This design was run with a modified .lib file in place of the original IHP SG13G2 PDK's. Gate delays, capacitances and power were changed (see the excerpt below), so these are not the results of the original IHP SG13G2. The PDK's .lef, .gds and wire RC files are unchanged.

$ cat src/rtl/snax_reshuffler_packer_pkg.sv
// Shared state type, default widths and the saturating counter helper for the
// reshuffler input packer.
package snax_reshuffler_packer_pkg;

    localparam int unsigned DefaultInWidth  = 64;
    localparam int unsigned DefaultOutWidth = 512;
    localparam int unsigned DefaultCntWidth = 32;
    localparam int unsigned MaxCntWidth     = 64;

    typedef enum logic [1:0] {
        IDLE  = 2'd0,
        PACK  = 2'd1,
        DRAIN = 2'd2
    } packer_state_e;

    // The ceiling follows the caller's counter width, so narrow counters stick at their own all-ones.
    function automatic logic [MaxCntWidth-1:0] sat_inc(input logic [MaxCntWidth-1:0] value,
                                                       input int unsigned           width);
        logic [MaxCntWidth-1:0] ceiling;
        ceiling = (width >= MaxCntWidth) ? '1
                                         : ((MaxCntWidth'(1) << width) - MaxCntWidth'(1));
        return (value >= ceiling) ? value : value + MaxCntWidth'(1);
    endfunction

endpackage

$ cat src/rtl/snax_packer_out_reg.sv
// Single-entry valid/ready output register; a load may coincide with the
// draining handshake of the previous beat.
module snax_packer_out_reg #(
    parameter int unsigned Width = 512
) (
    input  logic             clk_i,
    input  logic             rst_ni,
    input  logic             load_i,
    input  logic [Width-1:0] load_data_i,
    output logic [Width-1:0] data_o,
    output logic             valid_o,
    input  logic             ready_i
);

    always_ff @(posedge clk_i or negedge rst_ni) begin
        if (!rst_ni) begin
            data_o  <= '0;
            valid_o <= 1'b0;
        end else if (load_i) begin
            data_o  <= load_data_i;
            valid_o <= 1'b1;
        end else if (valid_o && ready_i) begin
            valid_o <= 1'b0;
        end
    end

endmodule

$ cat src/rtl/snax_reshuffler_input_packer.sv
// Packs InWidth words into zero-padded OutWidth beats for one CSR-defined job.
// Optional stall counter: define SNAX_RESHUFFLER_PACKER_STALL_CNT_EN.
module snax_reshuffler_input_packer
    import snax_reshuffler_packer_pkg::*;
#(
    parameter int unsigned InWidth  = DefaultInWidth,
    parameter int unsigned OutWidth = DefaultOutWidth,
    parameter int unsigned CntWidth = DefaultCntWidth
) (
    input  logic                clk_i,
    input  logic                rst_ni,
    input  logic [InWidth-1:0]  in_data_i,
    input  logic                in_valid_i,
    output logic                in_ready_o,
    output logic [OutWidth-1:0] out_data_o,
    output logic                out_valid_o,
    input  logic                out_ready_i,
    input  logic [CntWidth-1:0] cfg_words_i,
    input  logic                cfg_valid_i,
    output logic                cfg_ready_o,
    output logic                busy_o,
    output logic [CntWidth-1:0] perf_cnt_o,
    output logic [CntWidth-1:0] stall_cnt_o
);

    localparam int unsigned Ratio    = OutWidth / InWidth;
    localparam int unsigned LaneIdxW = (Ratio > 1) ? $clog2(Ratio) : 1;

    packer_state_e       state_q, state_d;
    logic [LaneIdxW-1:0] lane_q;
    logic [CntWidth-1:0] remaining_q;
    logic [OutWidth-1:0] pack_buf_q;
    logic [OutWidth-1:0] beat_data;
    logic                closing;
    logic                in_accept;
    logic                cfg_start;
    logic                load_beat;

    assign closing     = (lane_q == LaneIdxW'(Ratio - 1)) || (remaining_q == CntWidth'(1));
    // A closing word may only enter when the output register can take the beat this cycle.
    assign in_ready_o  = (state_q == PACK) && (!closing || !out_valid_o || out_ready_i);
    assign cfg_ready_o = (state_q == IDLE);
    assign busy_o      = (state_q != IDLE);
    assign in_accept   = in_valid_i && in_ready_o;
    assign cfg_start   = cfg_valid_i && cfg_ready_o && (cfg_words_i != '0);
    assign load_beat   = in_accept && closing;

    always_comb begin
        beat_data = pack_buf_q;
        beat_data[lane_q*InWidth +: InWidth] = in_data_i;
    end

    always_comb begin
        state_d = state_q;
        unique case (state_q)
            IDLE:    if (cfg_start) state_d = PACK;
            PACK:    if (load_beat && (remaining_q == CntWidth'(1))) state_d = DRAIN;
            DRAIN:   if (out_valid_o && out_ready_i) state_d = IDLE;
            default: state_d = IDLE;
        endcase
    end

    always_ff @(posedge clk_i or negedge rst_ni) begin
        if (!rst_ni) begin
            state_q <= IDLE;
        end else begin
            state_q <= state_d;
        end
    end

    // The buffer is cleared on every closing word so a short last beat sees zeros above its top lane.
    always_ff @(posedge clk_i or negedge rst_ni) begin
        if (!rst_ni) begin
            lane_q      <= '0;
            remaining_q <= '0;
            pack_buf_q  <= '0;
        end else begin
            if (cfg_start) begin
                remaining_q <= cfg_words_i;
            end else if (in_accept) begin
                remaining_q <= remaining_q - CntWidth'(1);
            end
            if (in_accept) begin
                if (closing) begin
                    lane_q     <= '0;
                    pack_buf_q <= '0;
                end else begin
                    lane_q     <= lane_q + LaneIdxW'(1);
                    pack_buf_q <= beat_data;
                end
            end
        end
    end

    always_ff @(posedge clk_i or negedge rst_ni) begin
        if (!rst_ni) begin
            perf_cnt_o <= '0;
        end else if (cfg_start) begin
            perf_cnt_o <= '0;
        end else if (busy_o) begin
            perf_cnt_o <= CntWidth'(sat_inc(MaxCntWidth'(perf_cnt_o), CntWidth));
        end
    end

`ifdef SNAX_RESHUFFLER_PACKER_STALL_CNT_EN
    always_ff @(posedge clk_i or negedge rst_ni) begin
        if (!rst_ni) begin
            stall_cnt_o <= '0;
        end else if (cfg_start) begin
            stall_cnt_o <= '0;
        end else if (busy_o && out_valid_o && !out_ready_i) begin
            stall_cnt_o <= CntWidth'(sat_inc(MaxCntWidth'(stall_cnt_o), CntWidth));
        end
    end
`else
    assign stall_cnt_o = '0;
`endif

    snax_packer_out_reg #(
        .Width (OutWidth)
    ) i_out_reg (
        .clk_i       (clk_i),
        .rst_ni      (rst_ni),
        .load_i      (load_beat),
        .load_data_i (beat_data),
        .data_o      (out_data_o),
        .valid_o     (out_valid_o),
        .ready_i     (out_ready_i)
    );

endmodule

$ cat config.mk
export PLATFORM = ihp-sg13g2
export DESIGN_NAME = snax_reshuffler_input_packer
export DESIGN_NICKNAME = d
export VERILOG_FILES = /design/src/rtl/snax_reshuffler_packer_pkg.sv /design/src/rtl/snax_packer_out_reg.sv /design/src/rtl/snax_reshuffler_input_packer.sv
export SDC_FILE = /design/constraint.sdc
export NUM_CORES = 2
export LEC_CHECK = 0
export BUFFER_PORTS_ARGS = -buffer_cell sg13g2_buf_2
export CAP_MARGIN = 5
export CORE_AREA = 18 18 586 589
export CTS_BUF_LIST = sg13g2_buf_8
export CTS_CLUSTER_SIZE = 4
export DETAILED_ROUTE_END_ITERATION = 8
export DIE_AREA = 0 0 604 607
export GPL_ROUTABILITY_DRIVEN = 0
export LIB_FILES = /design/modified/sg13g2_stdcell_typ_1p20V_25C.lib
export PLACE_DENSITY = 0.45
export SLEW_MARGIN = 10
export SYNTH_ARGS = -nofsm -noshare
export SYNTH_HDL_FRONTEND = slang
export SYNTH_SLANG_ARGS = --single-unit
$ cat constraint.sdc
create_clock -name clk_i -period 2.3 [get_ports clk_i]
set_input_delay 0.23 -clock clk_i [delete_from_list [all_inputs] [get_ports clk_i]]
set_output_delay 0.23 -clock clk_i [all_outputs]
set_load 0.1 [all_outputs]
$ cat ihp-sg13g2_excerpts/config.mk
# From ihp-sg13g2/config.mk (excerpt)
# A value set with ?= is a default, which the design's own settings replace.
export DONT_USE_CELLS += \
sg13g2_lgcp_1 \
sg13g2_sighold \
sg13g2_slgcp_1 \
sg13g2_dfrbp_2
export IO_PLACER_V ?= Metal2
export IO_PLACER_H ?= Metal3
export CORE_MARGIN ?= 17.5
export PLACE_DENSITY ?= 0.65
export MIN_ROUTING_LAYER    ?= Metal2
export MAX_ROUTING_LAYER    ?= Metal5
$ cat ihp-sg13g2_excerpts/tech.lef
# From ihp-sg13g2/lef/sg13g2_tech.lef (excerpt)
LAYER Metal1
  TYPE ROUTING ;
  DIRECTION HORIZONTAL ;
  PITCH 0.42 ;
  WIDTH 0.16 ;
END Metal1
LAYER Metal2
  TYPE ROUTING ;
  DIRECTION VERTICAL ;
  PITCH 0.48 ;
  WIDTH 0.20 ;
END Metal2
LAYER Metal3
  TYPE ROUTING ;
  DIRECTION HORIZONTAL ;
  PITCH 0.42 ;
  WIDTH 0.20 ;
END Metal3
LAYER Metal4
  TYPE ROUTING ;
  DIRECTION VERTICAL ;
  PITCH 0.48 ;
  WIDTH 0.20 ;
END Metal4
LAYER Metal5
  TYPE ROUTING ;
  DIRECTION HORIZONTAL ;
  PITCH 0.42 ;
  WIDTH 0.20 ;
END Metal5
# From ihp-sg13g2/lef/sg13g2_stdcell.lef (excerpt)
SITE CoreSite
  CLASS CORE ;
  SIZE 0.48 BY 3.78 ;
END CoreSite
$ cat ihp-sg13g2_excerpts/setRC.tcl
# From ihp-sg13g2/setRC.tcl (excerpt)
# Resistance in kohm and capacitance in pF, per um of wire. Final timing uses extracted values instead.
set_layer_rc -layer Metal2 -resistance 2.53519E-03 -capacitance 1.69121E-04
set_layer_rc -layer Metal3 -resistance 1.54329E-03 -capacitance 1.82832E-04
set_layer_rc -layer Metal4 -resistance 6.31424E-04 -capacitance 1.66454E-04
set_layer_rc -layer Metal5 -resistance 6.84051E-04 -capacitance 8.57431E-05
set_wire_rc -signal -resistance 2.07259E-03 -capacitance 1.73072E-04
set_wire_rc -clock -resistance 2.48603E-03 -capacitance 1.44812E-04
$ cat ihp-sg13g2_excerpts/modified/cells.lib
/* Modified .lib (not the original IHP SG13G2 values) */
/* Excerpt of the modified library that the flow read. It holds, for a selection of cell families,
   the type with the most total area after synthesis. It also covers part of the worst setup path
   after synthesis. Some of that path's arcs have their delay table, with only the index points near
   the path's slews and loads. Further tables are examples, with their first few index points only.
   Other cells, attributes and tables are omitted. */
/* /design/modified/sg13g2_stdcell_typ_1p20V_25C.lib (modified) */
library (sg13g2_stdcell_typ_1p20V_25C) {
  delay_model : table_lookup;
  capacitive_load_unit (1,pf);
  leakage_power_unit : "1pW";
  time_unit : "1ns";
  voltage_unit : "1V";
  nom_voltage : 1.2;
  power_lut_template (POWER_7x7ds1) {
    variable_1 : input_transition_time;
    variable_2 : total_output_net_capacitance;
  }
  lu_table_template (TIMING_DELAY_7x7ds1) {
    variable_1 : input_net_transition;
    variable_2 : total_output_net_capacitance;
  }
  power_lut_template (passive_POWER_7x1ds1) {
    variable_1 : input_transition_time;
  }
  cell (sg13g2_a21oi_1) {
    area : 9.072;
    cell_leakage_power : 49.2251;
    pin (Y) {
      direction : "output";
      function : "!((A1*A2)+B1)";
      timing () {
        related_pin : "A1";
        timing_sense : negative_unate;
        timing_type : combinational;
        cell_fall (TIMING_DELAY_7x7ds1) {
          index_1 ("0.0186, 0.0966");
          index_2 ("0.0648, 0.108, 0.18");
          values ( \
            "0.51057, 0.807181, 1.3002", \
            "0.582066, 0.878447, 1.37254" \
          );
        }
      }
      internal_power () {
        related_pin : "B1";
        rise_power (POWER_7x7ds1) {
          index_1 ("0.0186, 0.0966");
          index_2 ("0.001, 0.0234");
          values ( \
            "0.00169768, 0.0020364", \
            "0.00165268, 0.00184801" \
          );
        }
      }
    }
    pin (A1) {
      direction : "input";
      capacitance : 0.00334545;
    }
    pin (A2) {
      direction : "input";
      capacitance : 0.00338493;
    }
    pin (B1) {
      direction : "input";
      capacitance : 0.0031949;
    }
  }
  cell (sg13g2_and2_1) {
    area : 9.072;
    cell_leakage_power : 93.5748;
    pin (X) {
      direction : "output";
      function : "(A*B)";
      timing () {
        related_pin : "A";
        timing_sense : positive_unate;
        timing_type : combinational;
        cell_rise (TIMING_DELAY_7x7ds1) {
          index_1 ("0.0186, 0.0966, 0.174");
          index_2 ("0.001, 0.0234, 0.039");
          values ( \
            "0.0676235, 0.137784, 0.182361", \
            "0.100457, 0.17161, 0.216109", \
            "0.122003, 0.193999, 0.238729" \
          );
        }
      }
    }
    pin (A) {
      direction : "input";
      capacitance : 0.00249171;
    }
    pin (B) {
      direction : "input";
      capacitance : 0.0024854;
    }
  }
  cell (sg13g2_buf_1) {
    area : 7.2576;
    cell_leakage_power : 49.6426;
    pin (X) {
      direction : "output";
      function : "A";
    }
    pin (A) {
      direction : "input";
      capacitance : 0.00278397;
    }
  }
  cell (sg13g2_buf_4) {
    area : 14.5152;
    pin (X) {
      direction : "output";
      function : "A";
      timing () {
        related_pin : "A";
        timing_sense : positive_unate;
        timing_type : combinational;
        cell_fall (TIMING_DELAY_7x7ds1) {
          index_1 ("0.0186, 0.0966, 0.174");
          index_2 ("0.001, 0.0936, 0.156");
          values ( \
            "0.0780558, 0.158308, 0.202574", \
            "0.124806, 0.206319, 0.250781", \
            "0.155656, 0.239776, 0.284199" \
          );
        }
      }
    }
    pin (A) {
      direction : "input";
      capacitance : 0.00455364;
    }
  }
  cell (sg13g2_buf_8) {
    area : 23.5872;
    pin (X) {
      direction : "output";
      function : "A";
      timing () {
        related_pin : "A";
        timing_sense : positive_unate;
        timing_type : combinational;
        cell_rise (TIMING_DELAY_7x7ds1) {
          index_1 ("0.0966, 0.174, 0.3294");
          index_2 ("0.001, 0.1872");
          values ( \
            "0.117098, 0.209619", \
            "0.147845, 0.24282", \
            "0.192305, 0.292859" \
          );
        }
      }
    }
    pin (A) {
      direction : "input";
      capacitance : 0.0105359;
    }
  }
  cell (sg13g2_dfrbpq_1) {
    area : 48.9888;
    cell_leakage_power : 209.312;
    pin (Q) {
      direction : "output";
      function : "IQ";
      timing () {
        related_pin : "CLK";
        timing_sense : non_unate;
        timing_type : rising_edge;
        cell_fall (TIMING_DELAY_7x7ds1) {
          index_1 ("0.0186, 0.0966, 0.174");
          index_2 ("0.001, 0.0234, 0.039");
          values ( \
            "0.191313, 0.259306, 0.302226", \
            "0.237949, 0.306098, 0.349188", \
            "0.269299, 0.337413, 0.380456" \
          );
        }
      }
    }
    pin (CLK) {
      direction : "input";
      capacitance : 0.0034898;
      internal_power () {
        rise_power (passive_POWER_7x1ds1) {
          index_1 ("0.0186, 0.0966, 0.174");
          values ( \
            "0.012041, 0.0116199, 0.0116487" \
          );
        }
      }
    }
    pin (D) {
      direction : "input";
      capacitance : 0.00178872;
    }
    pin (RESET_B) {
      direction : "input";
      capacitance : 0.00640919;
    }
    ff (IQ,IQN) {
      clear : "RESET_B'";
      clocked_on : "CLK";
      next_state : "D";
    }
  }
  cell (sg13g2_inv_1) {
    area : 5.4432;
    cell_leakage_power : 33.3917;
    pin (Y) {
      direction : "output";
      function : "!(A)";
      timing () {
        related_pin : "A";
        timing_sense : negative_unate;
        timing_type : combinational;
        cell_rise (TIMING_DELAY_7x7ds1) {
          index_1 ("0.0186, 0.0966");
          index_2 ("0.001, 0.0234");
          values ( \
            "0.0347543, 0.143476", \
            "0.0673184, 0.215271" \
          );
        }
      }
    }
    pin (A) {
      direction : "input";
      capacitance : 0.00346961;
    }
  }
  cell (sg13g2_mux2_1) {
    area : 18.144;
    cell_leakage_power : 145.34;
    pin (X) {
      direction : "output";
      function : "(!S*A0)+(S*A1)";
      timing () {
        related_pin : "A0";
        timing_sense : positive_unate;
        timing_type : combinational;
        cell_rise (TIMING_DELAY_7x7ds1) {
          index_1 ("0.0186, 0.0966, 0.174");
          index_2 ("0.001, 0.0234");
          values ( \
            "0.0855388, 0.162", \
            "0.12399, 0.200812", \
            "0.150155, 0.227944" \
          );
        }
      }
    }
    pin (A0) {
      direction : "input";
      capacitance : 0.00272494;
    }
    pin (A1) {
      direction : "input";
      capacitance : 0.00282692;
    }
    pin (S) {
      direction : "input";
      capacitance : 0.0049493;
    }
  }
  cell (sg13g2_nand2_1) {
    area : 7.2576;
    cell_leakage_power : 38.1854;
    pin (Y) {
      direction : "output";
      function : "!(A*B)";
      timing () {
        related_pin : "A";
        timing_sense : negative_unate;
        timing_type : combinational;
        cell_rise (TIMING_DELAY_7x7ds1) {
          index_1 ("0.0186, 0.0966, 0.174");
          index_2 ("0.001, 0.0234, 0.039");
          values ( \
            "0.0408924, 0.156349, 0.234173", \
            "0.0786701, 0.233123, 0.313724", \
            "0.0975227, 0.293954, 0.384181" \
          );
        }
      }
    }
    pin (A) {
      direction : "input";
      capacitance : 0.00354969;
    }
    pin (B) {
      direction : "input";
      capacitance : 0.00366309;
    }
  }
  cell (sg13g2_nor2_2) {
    area : 10.8864;
    pin (Y) {
      direction : "output";
      function : "!(A+B)";
      timing () {
        related_pin : "B";
        timing_sense : negative_unate;
        timing_type : combinational;
        cell_fall (TIMING_DELAY_7x7ds1) {
          index_1 ("0.0186, 0.0966");
          index_2 ("0.001, 0.0234");
          values ( \
            "0.0205474, 0.0495148", \
            "0.0401786, 0.0905318" \
          );
        }
      }
    }
    pin (A) {
      direction : "input";
      capacitance : 0.00562922;
    }
    pin (B) {
      direction : "input";
      capacitance : 0.00543619;
    }
  }
  cell (sg13g2_nor2b_1) {
    area : 9.072;
    cell_leakage_power : 88.5754;
    pin (Y) {
      direction : "output";
      function : "!(A+!B_N)";
    }
    pin (A) {
      direction : "input";
      capacitance : 0.00283578;
    }
    pin (B_N) {
      direction : "input";
      capacitance : 0.00219795;
    }
  }
  cell (sg13g2_o21ai_1) {
    area : 9.072;
    cell_leakage_power : 98.7792;
    pin (Y) {
      direction : "output";
      function : "!((A1+A2)*B1)";
      timing () {
        related_pin : "A1";
        timing_sense : negative_unate;
        timing_type : combinational;
        cell_rise (TIMING_DELAY_7x7ds1) {
          index_1 ("0.0186, 0.0966");
          index_2 ("0.001, 0.0234");
          values ( \
            "0.0701836, 0.234808", \
            "0.100116, 0.268834" \
          );
        }
      }
      internal_power () {
        related_pin : "B1";
        rise_power (POWER_7x7ds1) {
          index_1 ("0.0186, 0.0966");
          index_2 ("0.001, 0.0234");
          values ( \
            "0.0014327, 0.00186716", \
            "0.00130295, 0.00166749" \
          );
        }
      }
    }
    pin (A1) {
      direction : "input";
      capacitance : 0.00360756;
    }
    pin (A2) {
      direction : "input";
      capacitance : 0.00357444;
    }
    pin (B1) {
      direction : "input";
      capacitance : 0.0034343;
    }
  }
  cell (sg13g2_or2_1) {
    area : 9.072;
    cell_leakage_power : 80.4265;
    pin (X) {
      direction : "output";
      function : "(A+B)";
      timing () {
        related_pin : "B";
        timing_sense : positive_unate;
        timing_type : combinational;
        cell_fall (TIMING_DELAY_7x7ds1) {
          index_1 ("0.0186, 0.0966");
          index_2 ("0.001, 0.0234");
          values ( \
            "0.137626, 0.241272", \
            "0.188763, 0.293794" \
          );
        }
      }
    }
    pin (A) {
      direction : "input";
      capacitance : 0.00281437;
    }
    pin (B) {
      direction : "input";
      capacitance : 0.00261872;
    }
  }
  cell (sg13g2_tielo) {
    area : 7.2576;
    cell_leakage_power : 23.1392;
    pin (L_LO) {
      direction : "output";
      function : "0";
    }
  }
  cell (sg13g2_xor2_1) {
    area : 14.5152;
    cell_leakage_power : 81.3195;
    pin (X) {
      direction : "output";
      function : "(A^B)";
      timing () {
        related_pin : "A";
        timing_sense : non_unate;
        timing_type : combinational;
        cell_rise (TIMING_DELAY_7x7ds1) {
          index_1 ("0.0186, 0.0966");
          index_2 ("0.001, 0.0234");
          values ( \
            "0.0892638, 0.289814", \
            "0.132756, 0.340126" \
          );
        }
      }
    }
    pin (A) {
      direction : "input";
      capacitance : 0.00769866;
    }
    pin (B) {
      direction : "input";
      capacitance : 0.00688172;
    }
  }
}
The following results are with the modified .lib, not the original.
; Word-level counts from Yosys, hierarchy flattened
; Index checks and enable logic that the tools add are counted.
[word_totals]
reg_bits = 1094
input_bits = 101
out_inout_bits = 580
elab_cells = 56
[op_classes]
n_addsub = 4
n_lt_le_gt_ge = 1
eq_ne = 8
shifts = 2
muxes = 14
reduce_logical = 20
[op_table]
columns = cell, n
row1 = 512-bit bitwise mux, 1
row2 = 512-bit 2-to-1 mux, 1
row3 = 64-bit by 34-bit variable shift with 512-bit output (first input constant), 1
row4 = 64-bit by 34-bit indexed part select with 512-bit output, 1
row5 = 32-bit 2-to-1 mux, 5
row6 = 9-bit negator with 34-bit output, 1
row7 = 32-bit by 1-bit adder with 32-bit output (second input constant), 1
row8 = 32-bit by 1-bit equality test with 1-bit output (second input constant), 1
row9 = 32-bit greater-or-equal comparator (second input constant), 1
row10 = 32-bit nonzero test, 1
row11 = 32-bit by 1-bit subtractor with 32-bit output (second input constant), 1
row12 = 2-bit nonzero test, 4
row13 = 1-bit logical AND, 7
row14 = 2-bit 2-to-1 mux, 3
row15 = 2-bit case mux with 3 select lines, 1
row16 = 2-bit by 1-bit inequality test with 1-bit output (second input constant), 2
row17 = 2-bit inequality test (second input constant), 2
row18 = 3-bit by 1-bit adder with 3-bit output (second input constant), 1
row19 = 3-bit equality test (second input constant), 1
row20 = 1-bit logical OR, 3
row21 = 3-bit 2-to-1 mux, 1
row22 = 3-bit AND reduction, 1
row23 = 2-bit by 1-bit equality test with 1-bit output (second input constant), 1
row24 = 2-bit equality test (second input constant), 1
row25 = other kinds (4), 6

; Depth between registers and ports, before layout
[depth]
word_depth = 11
mapped_depth = 12
mapped_depth_nobuf = 7

; Cells and area by module
; From an unflattened synthesis, not the netlist that was laid out.
[hier_totals]
cells_unflattened = 3868
area_unflattened_um2 = 89663.0
[modules_own_cells]
columns = mod, n_inst, cells_each, area_per_inst_um2, seq_area_each_um2
row1 = snax_reshuffler_input_packer, 1, 2784, 53023.0, 28462.5
row2 = snax_packer_out_reg, 1, 1084, 36640.0, 25131.3

; Worst setup path before layout
; Ideal clock, no wire load.
[synth_timing]
kind = reg-to-output
startpoint = register remaining_q[28]
endpoint = output in_ready_o
t_arrival_ns = 2.429
required_ns = 2.070
path_slack_ns = -0.359
stages_incl_launch_ff = 12
path_buffers = 5
path_cell_list = dfrbpq_1 -> or4_1 -> buf_2 -> or2_1 -> nor4_2 -> buf_8 -> nor2_2 -> buf_4 -> buf_8 -> buf_8 -> inv_1 -> a21oi_1
[synth_via]
elab_chain_cells = 6
[synth_rtl]
columns = item, line
row1 = start: declaration, snax_reshuffler_input_packer.sv:31  ; logic [CntWidth-1:0] remaining_q;
row2 = start signal: assignment, snax_reshuffler_input_packer.sv:79  ; remaining_q <= cfg_words_i;
row3 = start signal: assignment, snax_reshuffler_input_packer.sv:81  ; remaining_q <= remaining_q - CntWidth'(1);
row4 = 32-bit by 1-bit equality test with 1-bit output, snax_reshuffler_input_packer.sv:39  ; assign closing = (lane_q == LaneIdxW'(Ratio - 1)) || (remaining_q == CntWidth'(1));
row5 = 1-bit logical OR, snax_reshuffler_input_packer.sv:39
row6 = 1-bit logical NOT, snax_reshuffler_input_packer.sv:41  ; assign in_ready_o = (state_q == PACK) && (!closing || !out_valid_o || out_ready_i);
row7 = 1-bit logical OR (2 in a row), snax_reshuffler_input_packer.sv:41
row8 = 1-bit logical AND, snax_reshuffler_input_packer.sv:41
row9 = end: declaration, snax_reshuffler_input_packer.sv:14  ; output logic in_ready_o,
; No other way between the ends.

; Worst setup path in the final report
[layout_timing]
startpoint = register remaining_q[13]
endpoint = register pack_buf_q[77]
[layout_via]
elab_chain_cells = 7
word_cells_on_any_way = 8
cone_classes = 1 x eq/ne / 1 x mux / 6 x reduce/logical
[layout_rtl]
columns = item, line
row1 = 32-bit by 1-bit equality test with 1-bit output (*), snax_reshuffler_input_packer.sv:39
row2 = 1-bit logical OR (*), snax_reshuffler_input_packer.sv:39
row3 = 1-bit logical NOT, snax_reshuffler_input_packer.sv:41
row4 = 1-bit logical OR (2 in a row), snax_reshuffler_input_packer.sv:41
row5 = 1-bit logical AND, snax_reshuffler_input_packer.sv:41
row6 = 1-bit logical AND, snax_reshuffler_input_packer.sv:44  ; assign in_accept = in_valid_i && in_ready_o;
row7 = end signal: assignment, snax_reshuffler_input_packer.sv:89  ; pack_buf_q <= beat_data;
row8 = end: declaration, snax_reshuffler_input_packer.sv:32  ; logic [OutWidth-1:0] pack_buf_q;
; Every way passes the cells marked *; elsewhere a longest branch is shown, timed or not.
; A chain may end at the register's enable or synchronous reset.

; The excerpt's cells in the synthesized netlist
[synth_cell_usage]
columns = lib_cell, n, area_um2
row1 = dfrbpq_1, 1094, 53593.7
row2 = o21ai_1, 1008, 9144.6
row3 = a21oi_1, 547, 4962.4
row4 = nand2_1, 651, 4724.7
row5 = and2_1, 339, 3075.4
row6 = buf_1, 278, 2017.6
row7 = nor2b_1, 206, 1868.8
row8 = buf_8, 49, 1155.8
row9 = buf_4, 70, 1016.1
row10 = inv_1, 88, 479.0
row11 = xor2_1, 6, 87.1
row12 = or2_1, 9, 81.6
row13 = mux2_1, 2, 36.3
row14 = nor2_2, 1, 10.9
row15 = tielo, 1, 7.3
row16 = other types (25), 805, 7701.6
row17 = all cells, 5154, 89962.9

; Cell delays on the worst setup path before layout
; Ideal clock, no wire load.
[synth_launch]
kind = reg-to-output
launch_clk_at_ns = 0.0000
[synth_arcs]
columns = lib_cell, pins, edge_in_out, in_slew_ns, load_pF, cell_delay_ns, t_out_ns
row1 = dfrbpq_1, CLK to Q, rise to fall, 0.0000, 0.0131, 0.2169, 0.2169
row2 = or4_1, B to X, fall to fall, 0.0610, 0.0032, 0.3267, 0.5436
row3 = buf_2, A to X, fall to fall, 0.0683, 0.0135, 0.1264, 0.6700
row4 = or2_1, B to X, fall to fall, 0.0440, 0.0086, 0.1897, 0.8597
row5 = nor4_2, A to Y, fall to rise, 0.0712, 0.0145, 0.2178, 1.0775
row6 = buf_8, A to X, rise to rise, 0.2020, 0.0370, 0.1744, 1.2519
row7 = nor2_2, B to Y, rise to fall, 0.0498, 0.0044, 0.0340, 1.2859
row8 = buf_4, A to X, fall to fall, 0.0345, 0.0147, 0.0995, 1.3854
row9 = buf_8, A to X, fall to fall, 0.0336, 0.0454, 0.1074, 1.4928
row10 = buf_8, A to X, fall to fall, 0.0410, 0.0351, 0.1072, 1.6000
row11 = inv_1, A to Y, fall to rise, 0.0366, 0.0033, 0.0545, 1.6545
row12 = a21oi_1, A1 to Y, rise to fall, 0.0430, 0.1000, 0.7746, 2.4291
[synth_path_end]
t_arrival_ns = 2.4291
required_ns = 2.0700
path_slack_ns = -0.3591

The following results are with the modified .lib, not the original.
==> flow_results.xml <==
<?xml version="1.0" encoding="UTF-8"?>
<metrics>
  <group name="run_status">
    <metric name="result_of_the_run" unit="">finished, violations left</metric>
    <metric name="violated_checks" unit="">max-fanout violations, negative setup slack</metric>
  </group>
  <group name="sta">
    <metric name="unrepaired_setup_endpoints_after_global_routing" unit="">yes</metric>
    <metric name="worstMarginPinSlew" unit="ps">506</metric>
    <metric name="timing.clock.skew" unit="ps">60.0</metric>
    <metric name="timing.max_slew.rel_slack" unit="">0.798</metric>
    <metric name="finalWorstPathRequiredPeriod" unit="ps">3020</metric>
    <metric name="hold_slack" unit="ps">141</metric>
    <metric name="fin_crit_sh" unit="">1.31</metric>
    <metric name="pins_over_their_fanout_limit" unit="">1</metric>
    <metric name="setup_violations" unit="">1045</metric>
    <metric name="finalMaxSlewViolations" unit="">0</metric>
    <metric name="setup_slack" unit="ps">-724</metric>
    <metric name="timing.final.hold_violations" unit="">0</metric>
    <metric name="timing.fmax" unit="MHz">331</metric>
  </group>
  <group name="placed_design">
    <metric name="detailedPlacementHpwl" unit="um">217000</metric>
    <metric name="port_buffers" unit="">648</metric>
    <metric name="pre_cts_ws" unit="ps">-556</metric>
    <metric name="placedInstanceArea" unit="sq mm">0.103</metric>
  </group>
  <group name="clock_tree">
    <metric name="worst_setup_hold_path_clk_slew" unit="ps">30</metric>
    <metric name="clk-insertion-delay-late" unit="ps">740</metric>
    <metric name="ctsLongestPathBuffers" unit="">4</metric>
    <metric name="htreeDepth" unit="">6</metric>
    <metric name="cts-buffers-inserted" unit="">355</metric>
    <metric name="number_of_sinks_driven_by_the_clock_tree" unit="">1094</metric>
    <metric name="cts.root.buffer_cell" unit="">sg13g2_buf_8</metric>
    <metric name="cts_tree" unit="">done</metric>
  </group>
  <group name="yosys">
    <metric name="netlist_area" unit="sq mm">0.0900</metric>
    <metric name="syn_area_per_cell" unit="sq um">17.5</metric>
    <metric name="ys_seq_area_frac" unit="">0.596</metric>
    <metric name="synth-warning-count" unit="">1</metric>
    <metric name="syn-instance-count" unit="">5154</metric>
    <metric name="dominantRegCellSynth" unit="">sg13g2_dfrbpq_1</metric>
    <metric name="yosys.cell_types.count" unit="">40</metric>
    <metric name="ys_ff_latch" unit="">1094</metric>
  </group>
  <group name="pwr">
    <metric name="power_density" unit="mW/mm^2">758</metric>
    <metric name="ir_drop" unit="uV">27200</metric>
    <metric name="static-leakage-power" unit="uW">5.60</metric>
  </group>
  <group name="detailed_routing">
    <metric name="dr_total_vias" unit="">42200</metric>
    <metric name="wire_per_inst" unit="um">39.7</metric>
    <metric name="first_iter_violations" unit="">2065</metric>
    <metric name="post-route-drc-count" unit="">0</metric>
    <metric name="via_density_per_instance" unit="">6.03</metric>
    <metric name="antenna_left" unit="">0</metric>
    <metric name="drt_pass1_iterations" unit="">5</metric>
    <metric name="wirelength" unit="um">278000</metric>
  </group>
  <group name="die">
    <metric name="die_h" unit="um">607</metric>
    <metric name="fp.coreArea" unit="sq mm">0.322</metric>
    <metric name="tap_cells" unit="">0</metric>
    <metric name="num_io_pins" unit="">681</metric>
    <metric name="initial_utilization" unit="">0.280</metric>
    <metric name="number_of_cell_rows" unit="">150</metric>
    <metric name="die-width" unit="um">604</metric>
    <metric name="die_area" unit="sq mm">0.367</metric>
  </group>
  <group name="critical_path">
    <metric name="critPathLaunchType" unit="">flop</metric>
    <metric name="crit-reg2reg-launch" unit="">remaining_q[13]</metric>
    <metric name="path_class" unit="">reg2reg</metric>
    <metric name="timing_startpoint_of_the_critical_path" unit="">remaining_q[13]</metric>
    <metric name="critical_path.endpoint" unit="">pack_buf_q[77]</metric>
    <metric name="rrSetupSlack" unit="ps">-720</metric>
    <metric name="worst_ep_required_time" unit="ps">2850</metric>
    <metric name="reg2reg_to" unit="">pack_buf_q[77]</metric>
    <metric name="worstRegToRegCells" unit="">15</metric>
    <metric name="worst_setup_path_end_kind" unit="">flop</metric>
    <metric name="crit_fanout" unit="">8</metric>
    <metric name="arrival" unit="ps">3570</metric>
  </group>
  <group name="cells_and_area">
    <metric name="finish.utilization" unit="">0.363</metric>
    <metric name="number_of_nets_in_the_final_layout" unit="">7057</metric>
    <metric name="leading_cell_type_in_the_layout_fill_and_taps_excluded" unit="">sg13g2_dfrbpq_1</metric>
    <metric name="areaGrowthSynthToFinish" unit="%">29.7</metric>
    <metric name="postLayoutCellArea" unit="sq mm">0.117</metric>
    <metric name="layout-drive-gt1-share" unit="">0.259</metric>
    <metric name="highest_count_cells_in_the_layout_ignoring_fill_and_taps" unit="">1074 x sg13g2_dfrbpq_1, 1008 x sg13g2_o21ai_1, 875 x sg13g2_buf_2, 577 x sg13g2_nand2_1, 567 x sg13g2_buf_1</metric>
  </group>
  <group name="flow_run">
    <metric name="timing.max_cap.violations" unit="">0</metric>
  </group>
  <group name="grt">
    <metric name="pin_count_of_the_biggest_net_entering_global_routing" unit="">17</metric>
    <metric name="grt_first_pass_wirelength" unit="um">389000</metric>
    <metric name="grt_pass1_vias" unit="">44900</metric>
    <metric name="grt_overflow_total" unit="">0</metric>
    <metric name="antenna_found_initial" unit="">2</metric>
    <metric name="grt.total_usage" unit="">0.0948</metric>
  </group>
  <group name="hold_path">
    <metric name="min_from" unit="">in_data_i[53]</metric>
    <metric name="hold_path_class" unit="">in2reg</metric>
  </group>
</metrics>
[routing by layer]
metal   routed length, um  GRT usage
Metal3             134000      0.168
Metal4               4390   0.000643
Metal2             139000      0.213
Metal5                403   0.000487
[through the flow]
stage	instances	power, uW	TNS, ps
after CTS	6974	88500	-390170
final	7007	88500	-488960
after global placement	6452	70200	-177070
after floorplan	5185	60600	-49.5
after global routing	7006	92100	-539810
after detailed placement	6458	70300	-198330
[critical path, stage by stage (launching register included)]
cell and delay, ps:
sg13g2_dfrbpq_2 240, sg13g2_nor4_2 240, sg13g2_nand4_1 330, sg13g2_buf_1 170
sg13g2_nor4_2 250, sg13g2_buf_8 180, sg13g2_buf_1 120, sg13g2_buf_8 110
sg13g2_buf_8 90, sg13g2_a221oi_1 190, sg13g2_buf_2 210, sg13g2_buf_1 210
sg13g2_buf_8 180, sg13g2_buf_8 130, sg13g2_nand2b_1 160, sg13g2_o21ai_1 60
[state kept, by name (all words and copies together) (netlist names)]
| name | cells |
|---|---|
| i_out_reg.data_o | 512 |
| pack_buf_q | 512 |
| perf_cnt_o | 32 |
| remaining_q | 32 |
| lane_q | 3 |
| state_q | 2 |
| i_out_reg.valid_o | 1 |
[cell families (layout without fill, tap and decap cells)]
family                    count (synthesis)  after routing  share of synthesized area
other                                     1             33                  0.0000807
xor gates and xnor gates                  8              8                    0.00129
and+or+nand+nor                        1864           1864                      0.177
buffers and inverters                   595           2416                     0.0639
DFF                                    1094           1094                      0.596
AOI/OAI and AO/OA                      1590           1590                      0.162
muxes                                     2              2                   0.000403
[what timing repair did]
item | 4_1_cts | 5_1_grt
hold endpoints to repair | 362 | 6
endpoints found under the setup margin | 1026 | 1063
pin swaps | 13 | 11
hold buffers | 96 | 6
resized for setup | 48 | 256
setup buffers | 14 | 30
[cell type report]
cell class	count	area (sq um)
Fill cell	20400	205000
Sequential cell	1094	53600
Multi-Input combinational cell	3464	30900
Timing Repair Buffer	1919	21900
Clock buffer	401	9460
Inverter	90	506
Tie cell	32	232
Clock inverter	6	34.5
Antenna cell	1	5.44
[power breakdown]
group	internal [uW]	switching (uW)	total, uW
registers	38800	3100	41900
clock network	10300	7870	18200
logic	6620	21800	28400
total	55700	32700	88500
[worst min-delay path by stage]
stage	to	slack (ps)	depth (start not counted)
final	i_out_reg.data_o[309]	140	4
after global routing	pack_buf_q[409]	10	4
after CTS	i_out_reg.data_o[309]	70	4
after detailed placement	pack_buf_q[499]	320	1
after global placement	pack_buf_q[474]	320	1
after floorplan	pack_buf_q[448]	310	1
[cell usage after synthesis (10+ instances only)]
library cell	number	area share
sg13g2_nor3_1	17	0.0017
sg13g2_buf_4	70	0.011
sg13g2_and2_1	339	0.034
sg13g2_nand4_1	16	0.0019
sg13g2_nor2b_1	206	0.021
sg13g2_nor4_1	12	0.0015
sg13g2_a21oi_1	547	0.055
sg13g2_nand2_2	41	0.0050
sg13g2_buf_1	278	0.022
sg13g2_nand3_1	32	0.0032
sg13g2_o21ai_1	1008	0.10
sg13g2_a22oi_1	13	0.0016
sg13g2_nand2b_1	392	0.040
sg13g2_inv_1	88	0.0053
sg13g2_a21o_1	10	0.0014
sg13g2_nor2_1	107	0.0086
sg13g2_nand2_1	651	0.053
sg13g2_buf_8	49	0.013
sg13g2_dfrbpq_1	1094	0.60
sg13g2_buf_2	106	0.011
Power figures use the tool's default switching activity.
